**config.mk**
```make
export PLATFORM = asap7
export DESIGN_NAME = shift_rx_frame
export DESIGN_NICKNAME = d
export VERILOG_FILES = /design/src/rtl/shift_rx_pkg.sv /design/src/rtl/shift_rx_bitcnt.sv /design/src/rtl/shift_rx_frame.sv
export SDC_FILE = /design/constraint.sdc
export NUM_CORES = 1
export LEC_CHECK = 0
export BUFFER_PORTS_ARGS = -buffer_cell BUFx2_ASAP7_75t_R
export CORE_ASPECT_RATIO = 0.8
export CORE_MARGIN = 1.2
export CORE_UTILIZATION = 57
export CORNER = BC
export CTS_BUF_LIST = BUFx8_ASAP7_75t_R BUFx16f_ASAP7_75t_R
export CTS_CLUSTER_SIZE = 10
export DETAILED_ROUTE_END_ITERATION = 16
export PLACE_DENSITY = 0.95
export SYNTH_ARGS = -nofsm -noshare
export SYNTH_HDL_FRONTEND = slang
export SYNTH_SLANG_ARGS = --single-unit
```
**constraint.sdc**
```tcl
# times in ps, capacitances in fF
create_clock -name CLK -period 340 [get_ports CLK]
set_clock_uncertainty 20 [all_clocks]
set_input_delay 34 -clock CLK [delete_from_list [all_inputs] [get_ports CLK]]
set_output_delay 34 -clock CLK [all_outputs]
set_load 2 [all_outputs]
```
**src/rtl/shift_rx_pkg.sv**
```systemverilog
// Shared types for the serial receive shift register: mode codes and frame FSM states.
package shift_rx_pkg;

   typedef enum logic [2:0] {
      MODE_CLR  = 3'b000,
      MODE_HOLD = 3'b001,
      MODE_SHR  = 3'b010,
      MODE_SHL  = 3'b011,
      MODE_LOAD = 3'b100
   } mode_t;

   typedef enum logic {
      ST_COLLECT = 1'b0,
      ST_PARITY  = 1'b1
   } state_t;

endpackage

```
**src/rtl/shift_rx_bitcnt.sv**
```systemverilog
// Modulo-WIDTH bit counter; wrap flags the increment that completes a WIDTH-bit word.
module shift_rx_bitcnt
   import shift_rx_pkg::*;
#(
   parameter int unsigned WIDTH = 8
) (
   input  logic clk,
   input  logic rst,
   input  logic inc,
   input  logic clr,
   output logic wrap
);

   localparam int unsigned   CW   = $clog2(WIDTH + 1);
   localparam logic [CW-1:0] LAST = CW'(WIDTH - 1);

   logic [CW-1:0] cnt_q, cnt_d;

   assign wrap = inc && (cnt_q == LAST);

   always_comb begin
      cnt_d = cnt_q;
      if (clr) begin
         cnt_d = '0;
      end else if (inc) begin
         cnt_d = (cnt_q == LAST) ? '0 : cnt_q + CW'(1);
      end
   end

   always_ff @(posedge clk) begin
      if (rst) begin
         cnt_q <= '0;
      end else begin
         cnt_q <= cnt_d;
      end
   end

endmodule

```
**src/rtl/shift_rx_frame.sv**
```systemverilog
// Universal shift register with bit counting, optional trailing parity check and
// a one-cycle frame_valid pulse once a complete word is held in data_out.
module shift_rx_frame
   import shift_rx_pkg::*;
#(
   parameter int unsigned WIDTH      = 8,
   parameter bit          PARITY_EN  = 1'b1,
   parameter bit          PARITY_ODD = 1'b0
) (
   input  logic             CLK,
   input  logic             RST,
   input  logic [2:0]       mode,
   input  logic             serial_in,
   input  logic [WIDTH-1:0] parallel_in,
   output logic [WIDTH-1:0] data_out,
   output logic             serial_out,
   output logic             frame_valid,
   output logic             parity_err,
   output logic             data_parity
);

   logic [WIDTH-1:0] data_q, data_d;
   logic             sout_q, sout_d;
   logic             fv_q, fv_d;
   logic             perr_q, perr_d;
   state_t           state_q, state_d;
   logic             cnt_inc, cnt_clr, cnt_wrap;
   mode_t            mode_e;

   shift_rx_bitcnt #(
      .WIDTH(WIDTH)
   ) u_bitcnt (
      .clk (CLK),
      .rst (RST),
      .inc (cnt_inc),
      .clr (cnt_clr),
      .wrap(cnt_wrap)
   );

   assign mode_e = mode_t'(mode);

   always_comb begin
      data_d  = data_q;
      sout_d  = sout_q;
      state_d = state_q;
      fv_d    = 1'b0;
      perr_d  = 1'b0;
      cnt_inc = 1'b0;
      cnt_clr = 1'b0;
      case (mode_e)
         MODE_CLR: begin
            data_d  = '0;
            sout_d  = 1'b0;
            cnt_clr = 1'b1;
            state_d = ST_COLLECT;
         end
         MODE_LOAD: begin
            data_d  = parallel_in;
            cnt_clr = 1'b1;
            state_d = ST_COLLECT;
         end
         MODE_SHR, MODE_SHL: begin
            if (state_q == ST_PARITY) begin
               // The shifted-in bit is the parity bit; data and counter stay put.
               fv_d    = 1'b1;
               perr_d  = ^data_q ^ serial_in ^ PARITY_ODD;
               state_d = ST_COLLECT;
            end else begin
               cnt_inc = 1'b1;
               if (mode_e == MODE_SHR) begin
                  data_d = {serial_in, data_q[WIDTH-1:1]};
                  sout_d = data_q[0];
               end else begin
                  data_d = {data_q[WIDTH-2:0], serial_in};
                  sout_d = data_q[WIDTH-1];
               end
               if (cnt_wrap) begin
                  if (PARITY_EN) begin
                     state_d = ST_PARITY;
                  end else begin
                     fv_d = 1'b1;
                  end
               end
            end
         end
         default: ;
      endcase
   end

   always_ff @(posedge CLK) begin
      if (RST) begin
         data_q  <= '0;
         sout_q  <= 1'b0;
         fv_q    <= 1'b0;
         perr_q  <= 1'b0;
         state_q <= ST_COLLECT;
      end else begin
         data_q  <= data_d;
         sout_q  <= sout_d;
         fv_q    <= fv_d;
         perr_q  <= perr_d;
         state_q <= state_d;
      end
   end

   assign data_out    = data_q;
   assign serial_out  = sout_q;
   assign frame_valid = fv_q;
   assign parity_err  = perr_q;
   assign data_parity = ^data_q;

endmodule
```
# == Word level (Yosys, flattened, before mapping) ==
# Index checks and enable logic that the tools add are counted.
# totals
ff_bits,16
inputBits,14
output_inout_bits,12
word_cells,42
# op_classes
add_sub_neg,1
n_eq_ne,5
mux,14
bitwise_logic,3
n_reduce_logical,13
# ops
op,count
8-bit one-hot mux with 3 select lines,1
8-bit 2-to-1 mux,2
1-bit 2-to-1 mux,8
2-bit OR reduction,4
8-bit parity,1
"3-bit by 2-bit == test with 1-bit output, second input constant",2
"4-bit by 1-bit adder with 4-bit output, second input constant",1
"4-bit by 3-bit == test with 1-bit output, second input constant",1
4-bit 2-to-1 mux,1
1-bit one-hot mux with 2 select lines,2
2-bit AND reduction,2
2-bit nonzero test,2
"3-bit == test, second input constant",1
3-bit logical NOT,1
3-bit nonzero test,1
3-bit OR reduction,1
"2-bit != test, second input constant",1
1-bit NOT,2
1-bit logical AND,1
1-bit XOR,1

# == Logic depth before layout (Yosys ltp) ==
# Gate-level depths: netlist (run 1).
# depth
depth_word,7
mapped_depth,6
ltp_nobuf,5

# == Modules after synthesis ==
# From an unflattened synthesis (run 1), not the netlist that was laid out.
# unflattened
cells_unflattened,113
hier_area_um2,14.026
# modules_own_cells
mod,instances,cells_each,area_per_inst_um2,seq_area_each_um2
shift_rx_frame,1,96,11.606,3.499
shift_rx_bitcnt,1,17,2.420,1.166

# == Least setup slack after synthesis (run 1) ==
# No wires, ideal clock.
# synth_path
path_type,flip-flop to flip-flop
start,reg state_q
end,reg u_bitcnt.cnt_q[2]
setup_ps,15.0
arrival_ps,144.4
t_required_ps,305.0
path_slack_ps,160.5
stages_incl_launch_ff,7
path_buffers,1
period_less_slack_ps,179.5
path_cell_list,DFFHQNx1 BUFx6f INVx1 OR4x1 OR2x2 XOR2x2 AND2x2
# synth_via
elab_chain_cells,2
# synth_lines
element,line,source
from (decl),shift_rx_frame.sv:26,"state_t state_q, state_d;"
from (signal assigned),shift_rx_frame.sv:102,state_q <= state_d;
1-bit 2-to-1 mux,shift_rx_frame.sv:63,if (state_q == ST_PARITY) begin
1-bit 2-to-1 mux,shift_rx_frame.sv:50,case (mode_e)
to (signal assigned),shift_rx_bitcnt.sv:34,cnt_q <= cnt_d;
to (decl),shift_rx_bitcnt.sv:17,"logic [CW-1:0] cnt_q, cnt_d;"
# Every way passes these cells.
# A chain may end at the register's enable or synchronous reset.

# == Worst setup path in the final report (run 1) ==
# layout_path
start,reg data_q[0] (netlist: data_out[0])
end,out data_parity
# layout_via
elab_chain_cells,1
# layout_lines
element,line,source
from (decl),shift_rx_frame.sv:22,"logic [WIDTH-1:0] data_q, data_d;"
from (signal assigned),shift_rx_frame.sv:98,data_q <= data_d;
8-bit parity,shift_rx_frame.sv:110,assign data_parity = ^data_q;
to (decl),shift_rx_frame.sv:19,output logic data_parity
# Every way passes these cells.

==> results.toml, run 1 <==
[synthesis]
synth_compound_area_share_pct = 26.82
ys_warn_count = 1
postSynth.asyncResetShare_pct = 0
ys_ff_latch = 16
syn-cell-area_um2 = 13.43
syn-instance-count = 105
synth.avg_cell_area_um2 = 0.1279
synthSimpleGateAreaFrac_pct = 17.26
synth_fp_nets = 119
synthFlopType = "DFFHQNx1"
synth_comb_area_leader = "compound AO/OA/AOI/OAI gates"
synthAdderAreaFrac_pct = 0
synth_cell_type_count = 26
seq_area_frac_synth_pct = 34.74
synth-xor-area-share_pct = 11.29

[power_and_ir_drop]
pwr-share-clk_pct = 36.6
ir_drop_uv = 7831
p_comb_share_pct = 26.5
p_sw_uw = 54.43
swShare_pct = 25.56
pwr-share-seq_pct = 36.9
power_leakage_uw = 0.009937
internal-power_uw = 158.5
powerDensity_nw_per_um2 = 12950

[timing]
fmax_mhz = 4545
hold_violations = 0
tightest_slew_ps = 47.37
drv_slew = 0
finalCriticalPeriod_ps = 220.0
finalSetupViolCount = 0
finalCritPeriodShare_pct = 64.71
rsz0062_at_grt = "false"
slew_headroom_pct = 85.20
finalSetupTns_ps = 0

[worst_setup_path]
cp-start-kind = "flip-flop"
critPathCaptureType = "primary output"
slowest_delay_ps = 50
crit_type = "reg -> out"
crit_required_ps = 286
crit_path_cell_trace = "XNOR2x1 -> XNOR2x1 -> XNOR2x1 -> BUFx2"
arrival_ps = 166
cp_max_fo = 4
crit_path_frequent_cell = "XNOR2x1"
cp_slowest_cell = "DFFHQNx1"

[finish]
layout_commonest_cell = "BUFx2"
diodes = 0
syn2layout_area_growth_pct = 22.48
layout_common_cells = "BUFx2 (26), INVx1 (17), DFFHQNx1 (16)"
drive_gt1_share_pct = 41.98
fin_area_um2 = 16.45
nets = 146
finalNonFillerCells = 161
fill_cells = 108

[placed_design]
place_inst = 156
dp_hpwl_um = 216.2
routabilityCongestion = 0.4872
dpl_cell_area_um2 = 15.67
io_buffers = 25

[global_route]
overflow = 0
grt_max_degree = 14
grt_util_all_layers_pct = 6.826
grt_pass1_vias = 1009
grt_pass1_wl_um = 448

[clock_tree]
htreeDepth = 1
worstSkewPairLatency_ps = 33
cts_made_buffers = 3
cts_root_buffer = "BUFx8"
cts_sinks = 16
clkSlewWorstSetupHoldPaths_ps = 10
cts_tree = "built"
cts_buffer_depth = 2

[routing]
drc_errors = 0
ant_nets = 0
drt_first_pass_iters = 4
drt_iter0_drc = 29
vias_per_cell = 6.615
wl_um = 279
routedWlPerCell_um = 1.733
vias = 1065

[floorplanning]
die_x_um = 7.826
die_y_um = 6.741
core.rowCount = 15
die-area_um2 = 52.76
fp.coreArea_um2 = 21.65
pin_count = 26
initial_core_util_pct = 62.02

[status]
status = "complete, no violations"

[job]
maxCapViolCount = 0

[min_path]
hold_class = "in -> reg"
[layer usage]
metal	vias up	GRT usage, %	routed length [um]
M1	414	-	-
M2	557	15.53	100
M3	80	12.83	125
M4	14	3.390	42
M5	0	1.523	12
M6	0	0	0
M7	-	0	0
[cell families (layout without fill, tap and decap cells)]
group / count (synthesis) / count (layout)
DFF: 16 / 16
and+or+nand+nor: 25 / 25
AOI/OAI and AO/OA: 32 / 32
buffers and inverters: 23 / 49
xor gates and xnor gates: 9 / 9
[Yosys cell counts (all sizes together), types with 2 or more instances]
cell type / instances / area (um^2)
DFFHQN: 16 / 4.666
OA21: 3 / 0.3062
AOI21: 2 / 0.2333
INV: 19 / 0.8748
NOR2: 3 / 0.3208
XOR2: 3 / 0.4957
XNOR2: 6 / 1.021
AO21: 10 / 0.8748
OR4: 3 / 0.3062
AND2: 3 / 0.2624
OA211: 9 / 1.050
BUF: 4 / 0.4520
AO221: 6 / 0.8748
AND3: 12 / 1.050
NAND2: 2 / 0.1750
[through the flow]
| step | utilization [%] | worst slack (ps) | hold slack (ps) | power, uW |
|---|---|---|---|---|
| after floorplan | - | 160.5 | 9.518 | 123.6 |
| after global placement | 72.39 | 141.0 | 24.92 | 135.9 |
| after detailed placement | 72.39 | 136.5 | 25.72 | 136.6 |
| after CTS | 75.96 | 119.9 | 4.654 | 213.3 |
| after global routing | 75.96 | 116.3 | 4.866 | 217.9 |
| final | 75.96 | 120.0 | 4.217 | 212.9 |
[final timing paths]
check / startpoint / end / slack, ps / cells past startpoint
hold / removal: serial_in / parity_err$_SDFF_PP0_ / 4 / 3
setup / recovery: data_out[0]$_SDFFE_PP0P_ / data_parity / 120 / 4
setup reg to reg: state_q$_SDFFE_PP0P_ / u_bitcnt.cnt_q[2]$_SDFFE_PP0P_ / 154 / 5
hold reg to reg: u_bitcnt.cnt_q[1]$_SDFFE_PP0P_ / u_bitcnt.cnt_q[1]$_SDFFE_PP0P_ / 27 / 2
[layout make-up]
type | instances | area [um^2] | share of cell area [%]
Inverter | 19 | 0.8748 | 5.319
Tap cell | 30 | 0.8748 | 5.319
Multi-Input combinational cell | 66 | 7.436 | 45.21
Sequential cell | 16 | 4.666 | 28.37
Timing Repair Buffer | 26 | 1.895 | 11.52
Clock buffer | 4 | 0.6998 | 4.255
[power groups by stage]
stage	Sequential [uW]	Clock, uW	Combinational, uW
final	78.5	77.9	56.4
after global routing	78.7	80.2	59.0
after CTS	78.6	78.0	56.8
after detailed placement	80.6	0	56.0
after global placement	80.4	0	55.5
after floorplan	80.1	0	43.5
[repair_timing]
action	in CTS	in global routing
gates resized for setup	0	0
hold buffers	1	0
setup buffers	0	0
endpoints found under the hold margin	1	0
[critical path, delay by kind of cell, from the launching register on]
family / cells / cell delay, ps
xor+xnor: 3 / 64
buf+inv: 1 / 18
flops: 1 / 50
[state kept, by name, summed over array words and instances, names as in the netlist]
register	cells
state_q	1
data_out	8
u_bitcnt.cnt_q	4
parity_err	1
frame_valid	1
serial_out	1
(Power assumes the default switching activity.)
==> run 2: changes to the inputs <==
--- a/config.mk
+++ b/config.mk
@@ -5,15 +5,16 @@
 export SDC_FILE = /design/constraint.sdc
 export NUM_CORES = 1
 export LEC_CHECK = 0
+export ABC_AREA = 1
 export BUFFER_PORTS_ARGS = -buffer_cell BUFx2_ASAP7_75t_R
 export CORE_ASPECT_RATIO = 0.8
 export CORE_MARGIN = 1.2
-export CORE_UTILIZATION = 57
+export CORE_UTILIZATION = 48
 export CORNER = BC
 export CTS_BUF_LIST = BUFx8_ASAP7_75t_R BUFx16f_ASAP7_75t_R
 export CTS_CLUSTER_SIZE = 10
 export DETAILED_ROUTE_END_ITERATION = 16
-export PLACE_DENSITY = 0.95
+export PLACE_DENSITY = 0.87
 export SYNTH_ARGS = -nofsm -noshare
 export SYNTH_HDL_FRONTEND = slang
 export SYNTH_SLANG_ARGS = --single-unit
==> constraint.sdc (replaced) <==
# times in ps, capacitances in fF
create_clock -name CLK -period 180 [get_ports CLK]
set_clock_uncertainty 20 [all_clocks]
set_input_delay 18 -clock CLK [delete_from_list [all_inputs] [get_ports CLK]]
set_output_delay 18 -clock CLK [all_outputs]
set_load 2 [all_outputs]
==> run 2 against run 1 <==
The run now ends with negative setup slack unresolved. Worst hold slack better by 1.0 ps. Register-to-register slack got worse by 150 ps. Power up 120%. Count of clock-buffer cells in the layout is the same. Critical path depth is 1 higher. Largest power group is now combinational cells.
==> results.toml, run 2 <==
[floorplanning]
initial_core_util_pct = 52.42
fp.coreArea_um2 = 28.01
core.rowCount = 17
die_x_um = 8.583
pin_count = 26
die_y_um = 7.346
die-area_um2 = 63.05

[timing]
worst_slack_ps = -26.38
fin_hold_ws_ps = 5.242
slew_headroom_pct = 85.56
tightest_slew_ps = 46.22
finalSetupViolCount = 1
finalCritPeriodShare_pct = 114.7
fmax_mhz = 4845
drv_slew = 0
rsz0062_at_grt = "true"
hold_violations = 0
finalCriticalPeriod_ps = 206.4

[clock_tree]
htreeDepth = 1
cts_sinks = 16
cts_made_buffers = 3
cts_tree = "built"
clkSlewWorstSetupHoldPaths_ps = 10
worstSkewPairLatency_ps = 33
cts_buffer_depth = 2
cts_root_buffer = "BUFx8"

[synthesis]
synth_common_cells = "AO21x1 (27), INVx1 (27), DFFHQNx1 (16), AOI21x1 (10), OA21x2 (8)"
synth_area_leaders = "DFFHQNx1 (32%), AO21x1 (16%), INVx1 (8.0%), AOI21x1 (7.9%), OA21x2 (5.6%)"
synth-xor-area-share_pct = 10.13
syn-cell-area_um2 = 14.68
synth_cell_type_count = 19
synth_comb_area_leader = "compound AO/OA/AOI/OAI gates"
ys_warn_count = 1
synthFlopType = "DFFHQNx1"
synth_top_area_share_pct = 31.78
synth.avg_cell_area_um2 = 0.1147
synth_fp_nets = 142
synthSimpleGateAreaFrac_pct = 14.30
synthAdderAreaFrac_pct = 0
postSynth.asyncResetShare_pct = 0
synth_compound_area_share_pct = 31.98
syn-instance-count = 128
synth_largest_area_cell = "DFFHQNx1"
seq_area_frac_synth_pct = 31.78
ys_ff_latch = 16

[power_and_ir_drop]
p_comb_share_pct = 37.5
p_sw_uw = 133.0
pwr-share-seq_pct = 31.3
ir_drop_uv = 5702
swShare_pct = 28.00
pwr-share-clk_pct = 31.3
powerDensity_nw_per_um2 = 22610
internal-power_uw = 342.0
power_leakage_uw = 0.01286

[finish]
fill_cells = 137
multi_input_area_um2 = 8.296
drive_gt1_share_pct = 46.11
regArea_um2 = 4.666
layout_common_cells = "BUFx2 (47), INVx1 (27), AO21x1 (26)"
diodes = 0
largest_register_ffs = 8
nets = 208
layout_commonest_cell = "BUFx2"
syn2layout_area_growth_pct = 43.10

[global_route]
grt_pass1_wl_um = 571
overflow = 0
grt_max_degree = 12
grt_pass1_vias = 1293
grt_util_all_layers_pct = 7.276

[min_path]
hold_class = "in -> reg"

[routing]
wl_um = 343
vias = 1304
drt_iter0_drc = 26
drt_first_pass_iters = 2
vias_per_cell = 5.744
ant_nets = 0
routedWlPerCell_um = 1.511
drc_errors = 0

[worst_setup_path]
crit_path_cell_trace = "XNOR2x2 -> XOR2x2 -> XOR2x1 -> INVx1 -> BUFx3"
crit_type = "reg -> out"
crit_required_ps = 142
arrival_ps = 168
critPathCaptureType = "primary output"
slowest_delay_ps = 41
cp_slowest_cell = "DFFHQNx1"
cp_max_fo = 2
cp-start-kind = "flip-flop"

[placed_design]
io_buffers = 25
routabilityCongestion = 0.4831
dp_hpwl_um = 239.4
place_ws_ps = 5.658

[status]
status = "finished, violations left"
violations = "negative setup slack"

[job]
maxCapViolCount = 0
run 2: changes by cell type after synthesis, moves of 5 or more:
cell | before | now
AO21x1 | 10 | 27
OA211x2 | 9 | 0
INVx1 | 17 | 27
AO221x1 | 6 | 0
NAND2x1 | 2 | 7
AOI21x1 | 2 | 10
OA21x2 | 3 | 8
AND3x1 | 12 | 4
run 2: worst max-delay path, delay by kind of cell (launching register included):
kind / cells / cell delay, ps
xor gates and xnor gates: 3 / 73
buffers and inverters: 2 / 21
DFF: 1 / 41
run 2: logic make-up after synthesis:
group | Yosys count
XOR/XNOR | 9
AND/OR/NAND/NOR | 22
AO/OA/AOI/OAI | 48
buffers and inverters | 33
flip-flops | 16
run 2: path summary, 6_finish.rpt:
path | from | end | slack, ps | cells past startpoint
hold reg to reg | u_bitcnt.cnt_q[3]$_SDFFE_PP0P_ | u_bitcnt.cnt_q[3]$_SDFFE_PP0P_ | 25 | 2
setup / recovery | data_out[0]$_SDFFE_PP0P_ | data_parity | -26 | 5
hold / removal | mode[0] | serial_out$_SDFFE_PP0P_ | 5 | 4
setup reg to reg | data_out[0]$_SDFFE_PP0P_ | parity_err$_SDFF_PP0_ | 7 | 6
run 2: repair_timing:
action	CTS	global route
hold endpoints to repair	12	0
pin swaps	5	2
gates cloned	0	0
setup buffers	7	0
hold buffers	23	0
resized for setup	1	1
endpoints found under the setup margin	1	8
run 2: stage by stage:
step / std cells / power, uW / TNS [ps] / area [um^2] / utilization [%]
floorplan: 128 / 261.0 / 0 / 14.68 / -
global placement: 193 / 292.9 / 0 / 17.99 / 64.24
detailed placement: 193 / 295.6 / 0 / 17.99 / 64.24
CTS: 227 / 473.5 / -25.48 / 21.00 / 74.96
global route: 227 / 488.6 / -31.88 / 21.01 / 75.01
finish: 227 / 475.0 / -26.38 / 21.01 / 75.01
run 2: routing by layer:
layer / track usage [%] / up-vias / wire length (um)
M4: 3.240 / 14 / 35
M3: 16.28 / 90 / 179
M2: 13.74 / 666 / 117
M1: - / 534 / -
M7: 0 / - / 0
M6: 0 / 0 / 0
M5: 1.877 / 0 / 11
run 2: power groups by stage:
stage               clock network (uW)  registers, uW  logic [uW]
floorplan                            0            155         106
global route                       154            149         186
detailed placement                   0            152         143
global placement                     0            152         141
CTS                                148            148         177
finish                             148            148         178
run 2: cell type report:
type	count	area share, %
clock buffers	4	3.331
multi-input cells	79	39.49
inverters	30	6.870
flip-flops and latches	16	22.21
well taps	34	4.719
repair buffers	64	23.39
